<file path="src/rtl/mult_operand_loader_pkg.sv">
`default_nettype none
// ============================================================================
// Module  : mult_operand_loader_pkg
// Brief   : Shared state encodings for the multiplier operand loader.
// Revision: 1.0
// ============================================================================
package mult_operand_loader_pkg;

    typedef enum logic [1:0] {
        LD_COLLECT = 2'b00,
        LD_LAUNCH  = 2'b01,
        LD_BUSY    = 2'b10
    } ld_state_e;

    // Counter must hold the value 2*width.
    function automatic int ld_cnt_width(input int w);
        return $clog2(2 * w + 1);
    endfunction

endpackage
`default_nettype wire

</file>
<file path="src/rtl/mult_operand_loader_if.sv">
`default_nettype none
// ============================================================================
// Module  : mult_operand_loader_if
// Brief   : Serial-in / operand-out bundle between SPI receive path,
//           operand loader and shift-add multiplier.
// Revision: 1.0
// ============================================================================
interface mult_operand_loader_if #(
    parameter int width = 4
);
    logic             cs_active;
    logic             sin;
    logic             sin_valid;
    logic             mult_done;
    logic [width-1:0] A;
    logic [width-1:0] B;
    logic             start;
    logic             busy;
    logic             overrun;

    modport master (
        output cs_active, sin, sin_valid, mult_done,
        input  A, B, start, busy, overrun
    );

    modport slave (
        input  cs_active, sin, sin_valid, mult_done,
        output A, B, start, busy, overrun
    );
endinterface
`default_nettype wire

</file>
<file path="src/rtl/mult_operand_loader_sipo_shiftreg.sv">
`default_nettype none
// ============================================================================
// Module  : sipo_shiftreg
// Brief   : Serial-in/parallel-out shift register, new bit enters the LSB.
// Revision: 1.0
// ============================================================================
module sipo_shiftreg #(
    parameter int DEPTH = 8
) (
    input  wire logic             clk,
    input  wire logic             reset,
    input  wire logic             shift_en_i,
    input  wire logic             bit_i,
    output logic      [DEPTH-1:0] word_d_o
);

    logic [DEPTH-1:0] sr_q;
    logic [DEPTH-1:0] sr_d;

    assign sr_d     = {sr_q[DEPTH-2:0], bit_i};
    // The post-shift word lets the parent capture operands on the same edge
    // that accepts the final bit.
    assign word_d_o = sr_d;

    always_ff @(posedge clk or posedge reset) begin
        if (reset) begin
            sr_q <= '0;
        end else if (shift_en_i) begin
            sr_q <= sr_d;
        end
    end

endmodule
`default_nettype wire

</file>
<file path="src/rtl/mult_operand_loader.sv">
`default_nettype none
// ============================================================================
// Module  : mult_operand_loader
// Brief   : Assembles serial A/B operands, launches the multiplier and holds
//           off until done. Optional sticky overrun flag: MULT_LOADER_OVERRUN_EN.
// Revision: 1.0
// ============================================================================
module mult_operand_loader
    import mult_operand_loader_pkg::*;
#(
    parameter int width = 4
) (
    input  wire logic              clk,
    input  wire logic              reset,
    mult_operand_loader_if.slave   bus
);

    localparam int                FRAME_BITS = 2 * width;
    localparam int                CNT_W      = ld_cnt_width(width);
    localparam logic [CNT_W-1:0]  LAST_IDX   = CNT_W'(FRAME_BITS - 1);

    ld_state_e              state_q;
    logic [CNT_W-1:0]       cnt_q;
    logic [width-1:0]       a_q;
    logic [width-1:0]       b_q;
    logic                   start_q;
    logic                   busy_q;
    logic [FRAME_BITS-1:0]  word_d;
    logic                   accept;

    assign accept = (state_q == LD_COLLECT) && bus.sin_valid && bus.cs_active;

    sipo_shiftreg #(
        .DEPTH (FRAME_BITS)
    ) u_sipo (
        .clk        (clk),
        .reset      (reset),
        .shift_en_i (accept),
        .bit_i      (bus.sin),
        .word_d_o   (word_d)
    );

    always_ff @(posedge clk or posedge reset) begin
        if (reset) begin
            state_q <= LD_COLLECT;
            cnt_q   <= '0;
            a_q     <= '0;
            b_q     <= '0;
            start_q <= 1'b0;
            busy_q  <= 1'b0;
        end else begin
            case (state_q)
                LD_COLLECT: begin
                    if (!bus.cs_active) begin
                        cnt_q <= '0;
                    end else if (bus.sin_valid) begin
                        if (cnt_q == LAST_IDX) begin
                            cnt_q   <= '0;
                            a_q     <= word_d[FRAME_BITS-1:width];
                            b_q     <= word_d[width-1:0];
                            start_q <= 1'b1;
                            busy_q  <= 1'b1;
                            state_q <= LD_LAUNCH;
                        end else begin
                            cnt_q <= cnt_q + CNT_W'(1);
                        end
                    end
                end
                LD_LAUNCH: begin
                    start_q <= 1'b0;
                    state_q <= LD_BUSY;
                end
                LD_BUSY: begin
                    if (bus.mult_done) begin
                        busy_q  <= 1'b0;
                        state_q <= LD_COLLECT;
                    end
                end
                default: begin
                    cnt_q   <= '0;
                    start_q <= 1'b0;
                    busy_q  <= 1'b0;
                    state_q <= LD_COLLECT;
                end
            endcase
        end
    end

    assign bus.A     = a_q;
    assign bus.B     = b_q;
    assign bus.start = start_q;
    assign bus.busy  = busy_q;

`ifdef MULT_LOADER_OVERRUN_EN
    logic overrun_q;
    logic cs_seen_low_q;
    logic drop;

    assign drop = (state_q != LD_COLLECT) && bus.sin_valid && bus.cs_active;

    // Clearing needs a frame gap after the overrun, so a stream that kept
    // cs_active high across the busy window keeps reporting the error.
    always_ff @(posedge clk or posedge reset) begin
        if (reset) begin
            overrun_q     <= 1'b0;
            cs_seen_low_q <= 1'b0;
        end else if (drop) begin
            overrun_q     <= 1'b1;
            cs_seen_low_q <= 1'b0;
        end else begin
            if (accept && cs_seen_low_q) begin
                overrun_q <= 1'b0;
            end
            if (!bus.cs_active) begin
                cs_seen_low_q <= 1'b1;
            end
        end
    end

    assign bus.overrun = overrun_q;
`else
    assign bus.overrun = 1'b0;
`endif

endmodule
`default_nettype wire

</file>
<file path="src/flat_wrapper.sv">
// flat-port wrapper written by rule: the top's interface ports become plain ports
module mult_operand_loader_flat import mult_operand_loader_pkg::*;
#(
    parameter int width = 4
)
  (clk, reset, bus_cs_active, bus_sin, bus_sin_valid, bus_mult_done, bus_A, bus_B, bus_start, bus_busy, bus_overrun);
  mult_operand_loader_if #(.width(width)) bus_i ();
  input  wire logic clk;
  input  wire logic reset;
  input wire logic [$bits(bus_i.cs_active)-1:0] bus_cs_active;
  input wire logic [$bits(bus_i.sin)-1:0] bus_sin;
  input wire logic [$bits(bus_i.sin_valid)-1:0] bus_sin_valid;
  input wire logic [$bits(bus_i.mult_done)-1:0] bus_mult_done;
  output wire logic [$bits(bus_i.A)-1:0] bus_A;
  output wire logic [$bits(bus_i.B)-1:0] bus_B;
  output wire logic [$bits(bus_i.start)-1:0] bus_start;
  output wire logic [$bits(bus_i.busy)-1:0] bus_busy;
  output wire logic [$bits(bus_i.overrun)-1:0] bus_overrun;
  assign bus_i.cs_active = bus_cs_active;
  assign bus_i.sin = bus_sin;
  assign bus_i.sin_valid = bus_sin_valid;
  assign bus_i.mult_done = bus_mult_done;
  assign bus_A = bus_i.A;
  assign bus_B = bus_i.B;
  assign bus_start = bus_i.start;
  assign bus_busy = bus_i.busy;
  assign bus_overrun = bus_i.overrun;
  mult_operand_loader #(.width(width)) u_core (.clk(clk), .reset(reset), .bus(bus_i));
endmodule
</file>
<file path="config.mk">
export PLATFORM = ihp-sg13g2
export DESIGN_NAME = mult_operand_loader_flat
export DESIGN_NICKNAME = d
export VERILOG_FILES = /design/src/rtl/mult_operand_loader_pkg.sv /design/src/rtl/mult_operand_loader_if.sv /design/src/rtl/mult_operand_loader_sipo_shiftreg.sv /design/src/rtl/mult_operand_loader.sv /design/src/flat_wrapper.sv
export SDC_FILE = /design/constraint.sdc
export NUM_CORES = 1
export LEC_CHECK = 0
export BUFFER_PORTS_ARGS = -buffer_cell sg13g2_buf_2
export CORE_AREA = 20 20 83 86
export DETAILED_ROUTE_END_ITERATION = 8
export DIE_AREA = 0 0 103 106
export GPL_TIMING_DRIVEN = 1
export PLACE_DENSITY = 0.83
export SETUP_SLACK_MARGIN = 0.15
export SYNTH_ARGS = -nofsm -noshare
export SYNTH_HDL_FRONTEND = slang
export SYNTH_SLANG_ARGS = --single-unit
</file>
<file path="constraint.sdc">
create_clock -name clk -period 1.04 [get_ports clk]
set_input_delay 0.312 -clock clk [delete_from_list [all_inputs] [get_ports clk]]
set_output_delay 0.312 -clock clk [all_outputs]
set_load 0.01 [all_outputs]
</file>
Word level (Yosys, flattened, before mapping)
Index checks and enable logic that the tools add are counted.

word-level totals
  register bits after elaboration = 23
  input bits = 6

cells by class
  $add $sub $neg = 1
  muxes and demuxes = 15
  bitwise logic cells = 3
  equality and inequality tests = 8
  reduce and logical (&&, ||, !) cells = 9

operators by type and width
  kind                                            number
  two-way mux 4 bit                               3
  AND reduction 4 bit                             3
  two-way mux 2 bit                               4
  inequality test 2 bit (second input constant)   4
  case mux 4 bit (2 select lines)                 1
  case mux 2 bit (3 select lines)                 1
  AND reduction 5 bit                             1
  adder 4 x 1 -> 4 bit (second input constant)    1
  == test 4 x 3 -> 1 bit (second input constant)  1
  two-way mux 1 bit                               4
  inequality test 3 bit (second input constant)   1
  NOT 1 bit                                       3
  case mux 1 bit (3 select lines)                 1
  == test 2 x 1 -> 1 bit (second input constant)  1
  == test 2 bit (second input constant)           1
  logical AND 1 bit                               2
  zero test 2 bit                                 1
  case mux 1 bit (2 select lines)                 1
  AND reduction 2 bit                             1
  OR reduction 2 bit                              1

Depth between registers and ports, before layout
Gate-level depths: netlist (run 1).

  word-level depth = 5
  depth in mapped cells = 5
  gate-level depth less buffers = 3

By module
Synthesis (run 1) repeated with hierarchy kept, for this count alone.

second synthesis, totals
  cell total of the unflattened synthesis = 80
  area, all modules = 1854.3 sq um

modules (own cells, without submodules)
  module               times used  cells each  area an instance (sq um)
  mult_operand_loader  1           63          1326.3
  sipo_shiftreg        1           17          528.0

Worst setup path after synthesis (run 1)
OpenSTA, ideal clock, no wires.

  path type = register to register
  from = register u_core.state_q[0]
  to = register u_core.a_q[0] (netlist: u_core.bus.A[0])
  slack = 82 ps
  library setup time = 122 ps
  cell stages (with the launch flop) = 6
  period minus slack after synthesis = 958 ps
  arrival time = 836 ps
  cell sequence = dfrbpq_1 > buf_16 > nand2b_2 > nor4_2 > buf_8 > mux2_1

on the way
  cells in the longest elaborated chain, start to end = 2

RTL lines
  item                                  line                       source
  from (decl)                           mult_operand_loader.sv:22  ld_state_e state_q;
  from (signal assigned)                mult_operand_loader.sv:45  state_q <= LD_COLLECT;
  from (signal assigned)                mult_operand_loader.sv:63  state_q <= LD_LAUNCH;
  from (signal assigned)                mult_operand_loader.sv:71  state_q <= LD_BUSY;
  zero test 2 bit                       mult_operand_loader.sv:52  case (state_q)
  AND reduction 4 bit (no source line)  n/a
  to (signal assigned)                  mult_operand_loader.sv:59  a_q <= word_d[FRAME_BITS-1:width];
  to (decl)                             mult_operand_loader.sv:24  logic [width-1:0] a_q;

Every way passes these cells.
A chain may end at the register's enable or synchronous reset.

Final worst setup path (run 1)
  from = register u_core.cnt_q[0]
  to = register u_core.a_q[1] (netlist: u_core.bus.A[1])

on the way
  cells in the longest elaborated chain, start to end = 2

RTL lines
  item                                  line                       source
  from (decl)                           mult_operand_loader.sv:23  logic [CNT_W-1:0] cnt_q;
  from (signal assigned)                mult_operand_loader.sv:65  cnt_q <= cnt_q + CNT_W'(1);
  == test 4 x 3 -> 1 bit                mult_operand_loader.sv:57  if (cnt_q == LAST_IDX) begin
  AND reduction 4 bit (no source line)  n/a

Every way passes these cells.

==> results of run 1 <==
## stage by stage
stage	hold WS (ns)	setup WS, ns	total power, uW	TNS (ns)
after floorplan	0.2755	0.1273	1573	0
after global placement	0.2546	0.02113	1646	0
after detailed placement	0.2607	-0.01191	1663	-0.05687
after CTS	0.2741	0.07384	1926	0
after global routing	0.2929	-0.004667	1993	-0.009255
final	0.2774	0.08385	1930	0
## area by class of cell
| cell class | count | share of cell area, % |
|---|---|---|
| Clock buffer | 5 | 2.070 |
| Clock inverter | 1 | 0.2483 |
| Inverter | 6 | 1.573 |
| Multi-Input combinational cell | 50 | 29.80 |
| Sequential cell | 23 | 51.49 |
| Tie cell | 1 | 0.3311 |
| Timing Repair Buffer | 32 | 14.49 |
## registers in the layout, indices dropped and copies added, names as in the netlist
name and count:
u_core.u_sipo.sr_q 7, u_core.bus.A 4, u_core.bus.B 4, u_core.cnt_q 4
u_core.state_q 2, u_core.bus.busy 1, u_core.bus.start 1
## report_power, final
part	internal, uW	switching, uW
clock network	99.0	174
registers	1380	61.5
logic	118	92.0
## logic make-up after synthesis
group | Yosys count | synth area share (%)
compound gates | 12 | 6.296
buf+inv | 10 | 6.489
simple gates | 22 | 12.50
mux | 15 | 14.31
xor+xnor | 1 | 0.7634
other cells | 1 | 0.3817
flops | 23 | 59.26
## synthesized netlist by cell type, drive strengths merged
master  count  share of area, %
dfrbpq     23                59
mux2       15                14
inv         6               1.7
o21ai       5               2.4
a21oi       4               1.9
buf         4               4.8
nand2       4               1.5
nand3       4               1.9
nor2b       4               1.9
nand2b      2               1.5
or4         2               1.5
a21o        1              0.67
a221oi      1              0.76
a22oi       1              0.57
nand4       1              0.57
nor2        1              0.57
nor3        1              0.48
nor4        1               1.1
or2         1              0.57
or3         1              0.76
tielo       1              0.38
xor2        1              0.76
## path summary, 6_finish.rpt
path                       cells after the start          endpoint  slack [ns]         startpoint
setup / recovery                               4   u_core.bus.A[1]        0.08    u_core.cnt_q[0]
hold / removal                                 1  u_core.bus.start        0.28  u_core.state_q[0]
setup reg to reg                               4   u_core.bus.A[1]        0.08    u_core.cnt_q[0]
hold reg to reg                                1  u_core.bus.start        0.28  u_core.state_q[0]
max in group asynchronous                      3   u_core.cnt_q[3]        0.45              reset
min in group asynchronous                      2   u_core.cnt_q[0]        0.39              reset
## metal layers
layer   track usage, %  wire [um]  up-vias  part of all wire [%]
Metal1               -          -      378                     -
Metal2           11.54       1756      324                    58
Metal3           6.221       1211       15                    40
Metal4               0         63        0                   2.1
Metal5               0          0        -                     0
## timing repair
| item | CTS | global route |
|---|---|---|
| setup buffers | 3 | 1 |
| endpoints found under the setup margin | 11 | 13 |
| gates resized for setup | 0 | 9 |
| pin swaps | 3 | 2 |
==> metrics.md, run 1 <==
| Metric | Value |
|---|---|
| Status | `finished, final reports clean` |
| First-pass GRT wire length | `4946 um` |
| Max-fanout violation count | `0` |
| WL final | `3031 um` |
| Register area share after synthesis | `between 50 and 60%` |
| Final hold violations | `0` |
| Worst Tran Pin Value | `~0.18 ns` |
| Area of the mapped netlist | `~1900 um^2` |
| Number of synthesized register bits | `23` |
| Commonest cells after routing, fill and taps aside | `25 x buf_2, 22 x dfrbpq_1, 15 x mux2_1, 9 x buf_1, 6 x inv_1` |
| # clock sinks | `23` |
| Max_cap viols | `0` |
| Setup violations, final | `0` |
| Max stage delay on crit path | `0.20 ns` |
| Via count | `approximately 720` |
| Post-route cell area | `2192 um^2` |
| RePlAce Congestion | `0.4898` |
| Crit-path leading delay family | `simple AND/OR/NAND/NOR gates` |
| Worst-skew pair later-pin latency | `0.19 ns` |
| Post-DP Area | `2063 um^2` |
| CP bufs+invs | `1` |
| Synthesized Nets | `90` |
| Initial Util | `between 50% and 60%` |
| Data arrival, critical path | `1.04 ns` |
| DRT antenna net count | `0` |
| Area of the core | `3774 um^2` |
| Fmax | `around 1000 MHz` |
| Commonest non-fill, non-tap cell in the layout | `buf_2` |
| Leakage power | `0.1127 uW` |
| Pins Over Slew Limit | `0` |
| Final Skew | `0.003412 ns` |
| Tmin final | `about 0.96 ns` |
| Inst Count DP | `108` |
| Port buffer count | `15` |
| Residual DRC | `0` |
| Hold buffer count at cts | `0` |
| NumNets Final | `125` |
| Die width | `approximately 100 um` |
| CTS Buf Count | `5` |
| Critical Path RT | `roughly 1.1 ns` |
| Tcrit/Tclk final | `91.94%` |
| First-iteration detailed-routing DRC count | `between 50 and 60` |
| Crit Path Category | `reg2reg` |
| Worst Path Max Fanout | `7` |
| RSZ-0062 raised after global routing | `true` |
| N_taps | `0` |
| Grt total ovfl | `0` |
| Area of the multi-input gates | `653.2 um^2` |
| VDD IR max | `around 2800 uV` |
| Pwr Density | `approximately 880 nW/um^2` |
| HPWL Detailed | `2366 um` |
| Share of cells above drive strength 1 | `32.20%` |
| Slew HR | `92.81%` |
| IO Pins | `17` |
| Critical path's slowest cell | `dfrbpq_2` |
| Distinct cells, synth | `25` |
| Register area | `between 1000 and 1500 um^2` |
| Root Buffer | `buf_2` |
| Cell count after synthesis | `between 80 and 90` |
| Vias in the first global route | `roughly 760` |
| CTS Buffer Depth | `2` |
| Vias per Instance | `6.076` |
| Fin cells | `118` |
| Clock transition at path regs | `approximately 0.070 ns` |
| Core Util, Final | `58.08%` |
| Initial antenna violation count | `0` |
| Largest net degree at the start of global routing | `9` |
| # rows | `16` |
| Cells along the critical path | `nand3_1, nor4_2, buf_8, mux2_1` |
| Routed length per placed instance | `25.69 um` |
| Syn avg cell area | `roughly 23 um^2` |
| Total track usage | `4.239%` |
| N_diodes | `0` |
| CTS H-Tree Depth | `2` |
| Syn-to-layout area delta | `15.27%` |
| Full die area | `10,920 um^2` |
| Drt pass-1 iters | `4` |
| DIE HEIGHT | `106 um` |
| Worst setup SP type | `flip-flop` |
| HP Class | `reg2reg` |
| Worst Setup End Kind | `flip-flop` |
| CTS tree | `done` |
| FILL cells | `just under 200` |
| Yosys warns | `1` |
Note: power is estimated with default switching activity, not from simulation.
==> run 2, diff against run 1 <==
ABC_CLOCK_PERIOD_IN_PS = 1040   (was unset)
CTS_BUF_LIST = sg13g2_buf_8   (was unset)
==> run 2 against run 1 <==
Count of clock-buffer cells in the layout unchanged. Critical path type unchanged. Combinational power fell by 3%. Highest routed layer unchanged. Global-route usage grew 0.077 points. Largest cell class unchanged. Register-to-register slack about the same.
==> metrics.md, run 2 (synthesis gave the netlist of run 1 again) <==
| Metric | Value |
|---|---|
| Reg2Reg Depth | `4 (unchanged)` |
| Commonest cells after routing, fill and taps aside | `23 x dfrbpq_1, 18 x buf_2, 15 x mux2_1, 12 x buf_1, 7 x buf_8` |
| Worst setup SP type | `flip-flop` |
| N_diodes | `0 (unchanged)` |
| First-iteration detailed-routing DRC count | `39 (-34%)` |
| Setup ws final | `0.08526 ns (+0.001410 ns)` |
| Total track usage | `4.316% (+0.077 points)` |
| IO Pins | `17 (unchanged)` |
| Critical Path RT | `1.06 ns (-0.06 ns)` |
| Sw Ratio | `16.02% (-0.97 points)` |
| HP Class | `reg2reg` |
| Vias per Instance | `6.186 (+1.8%)` |
| Cells along the critical path | `nand3_1, nor4_2, buf_8, mux2_1` |
| Die width | `103 um (unchanged)` |
| Initial antenna violation count | `0 (unchanged)` |
| Root Buffer | `buf_8` |
| RSZ-0062 raised after global routing | `true` |
| DRT antenna net count | `0 (unchanged)` |
| Pwr Density | `991.6 nW/um^2 (+13%)` |
| VDD IR max | `2623 uV (-7.9%)` |
| Via count | `730 (+1.8%)` |
| Worst Tran Pin Value | `0.1833 ns (+0.003036 ns)` |
| CTS Buffer Depth | `2 (unchanged)` |
| Critical path's slowest cell | `nor4_2` |
| Initial Util | `50.38% (unchanged)` |
| Final hold violations | `0 (unchanged)` |
| Grt total ovfl | `0 (unchanged)` |
| Area of the core | `3774 um^2 (unchanged)` |
| Pins Over Slew Limit | `0 (unchanged)` |
| Tmin final | `0.9547 ns (-0.001410 ns)` |
| WL final | `3038 um (+0.23%)` |
| Sequential Power Share | `65.7% (-9.3 points)` |
| Worst r2r src | `u_core.cnt_q[0]` |
| Area of the multi-input gates | `649.6 um^2 (-0.56%)` |
| Clock transition at path regs | `0.03 ns (-0.04 ns)` |
| Tcrit/Tclk final | `91.80% (-0.14 points)` |
| N_taps | `0 (unchanged)` |
| Fmax | `1047 MHz (+0.15%)` |
| Max-fanout violation count | `0 (unchanged)` |
| Max stage delay on crit path | `0.21 ns (about the same)` |
| Final Skew | `0.0005426 ns (-0.002869 ns)` |
| Register area | `1127 um^2 (-0.16%)` |
| Status | `finished, final reports clean` |
| Syn-to-layout area delta | `17.75%` |
| Max_cap viols | `0 (unchanged)` |
| Core Util, Final | `59.33% (+1.3 points)` |
| Dpl ws | `-0.01191 ns (unchanged)` |
| Commonest non-fill, non-tap cell in the layout | `dfrbpq_1` |
| Post-DP Area | `2063 um^2 (unchanged)` |
| Critical Path Start | `u_core.cnt_q[0]` |
| Residual DRC | `0 (unchanged)` |
| Combinational share of power | `9.1% (-1.8 points)` |
| Worst Setup End Kind | `flip-flop` |
| CTS Buf Count | `5 (unchanged)` |
| Reg2reg end | `u_core.bus.B[3]` |
| Port buffer count | `15 (unchanged)` |
| Vias in the first global route | `767 (+0.52%)` |
| First-pass GRT wire length | `4996 um (+1.0%)` |
| Largest net degree at the start of global routing | `9 (unchanged)` |
| FF-to-FF setup slack | `0.09 ns (about the same)` |
| Max reg flops | `7 (unchanged)` |
| Internal Pwr Total | `1864 uW (+16%)` |
| Worst-skew pair later-pin latency | `0.14 ns (-0.05 ns)` |
| Routed length per placed instance | `25.75 um (+0.23%)` |
| # rows | `16 (unchanged)` |
| Share of cells above drive strength 1 | `27.97% (-4.2 points)` |
| Drt pass-1 iters | `4 (unchanged)` |
| Worst Path Max Fanout | `7 (unchanged)` |
| HPWL Detailed | `2366 um (unchanged)` |
| Clock power frac | `25.1% (+11 points)` |
| FILL cells | `187 (-3.6%)` |
| Most flop-heavy register | `u_core.u_sipo.sr_q` |
| Data arrival, critical path | `0.97 ns (-0.07 ns)` |
| Sw power | `355.7 uW (+8.5%)` |
| Hold buffer count at cts | `0 (unchanged)` |
| Full die area | `10,920 um^2 (unchanged)` |
| DIE HEIGHT | `106 um (unchanged)` |
| Setup violations, final | `0 (unchanged)` |
| Slew HR | `92.69% (-0.12 points)` |
| Worst setup path endpoint | `u_core.bus.B[3]` |
| # clock sinks | `23 (unchanged)` |
| CTS H-Tree Depth | `2 (unchanged)` |
| Post-route cell area | `2239 um^2 (+2.2%)` |
| NumNets Final | `125 (unchanged)` |
| Crit Path Category | `reg2reg` |
| CTS tree | `done` |
| Leakage power | `0.1119 uW (-0.68%)` |
| Total Power | `2220 uW (+15%)` |
| RePlAce Congestion | `0.4898 (unchanged)` |
run 2: worst min path at each step:
stage / depth (start not counted) / slack, ns / startpoint / end
final: 1 / 0.27 / u_core.state_q[0] / u_core.bus.start
after global routing: 1 / 0.29 / u_core.state_q[0] / u_core.bus.start
after CTS: 1 / 0.27 / u_core.state_q[0] / u_core.bus.start
after detailed placement: 1 / 0.26 / u_core.state_q[0] / u_core.bus.start
after global placement: 1 / 0.25 / u_core.state_q[0] / u_core.bus.start
after floorplan: 2 / 0.28 / u_core.cnt_q[3] / u_core.cnt_q[3]
run 2: critical path, delay by kind of cell, from the launching register on:
kind,cells,cell delay (ns)
AND/OR/NAND/NOR,2,0.35
flip-flops,1,0.18
multiplexers,1,0.16
buffers and inverters,1,0.14
run 2: per-stage QoR:
step	std cells	hold slack, ns	setup TNS [ns]
after global routing	118	0.2910	0
final	118	0.2729	0
after global placement	108	0.2546	0
after CTS	118	0.2674	0
after detailed placement	108	0.2607	-0.05687
after floorplan	84	0.2755	0
run 2: layout make-up:
cell class | instances | area share (%)
Tie cell | 1 | 0.3241
Clock inverter | 1 | 0.2431
Clock buffer | 5 | 5.267
Multi-Input combinational cell | 50 | 29.01
Sequential cell | 23 | 50.32
Timing Repair Buffer | 32 | 13.29
Inverter | 6 | 1.540
run 2: routing by layer:
layer / track usage, % / routed length [um] / vias to the layer above
Metal5: 0 / 0 / -
Metal4: 0.2299 / 116 / 0
Metal3: 6.090 / 1185 / 26
Metal2: 11.86 / 1736 / 326
Metal1: - / - / 378
run 2: what timing repair did:
action | 4_1_cts | 5_1_grt
setup buffers | 4 | 0
resized for setup | 1 | 1
setup endpoints to repair | 11 | 11
pin swaps | 3 | 0
run 2: power groups by stage:
| stage | Combinational, uW | Sequential [uW] | Clock, uW |
|---|---|---|---|
| after detailed placement | 194 | 1470 | 0 |
| after floorplan | 112 | 1460 | 0 |
| after CTS | 201 | 1460 | 572 |
| after global routing | 223 | 1470 | 599 |
| after global placement | 184 | 1460 | 0 |
| final | 203 | 1460 | 558 |
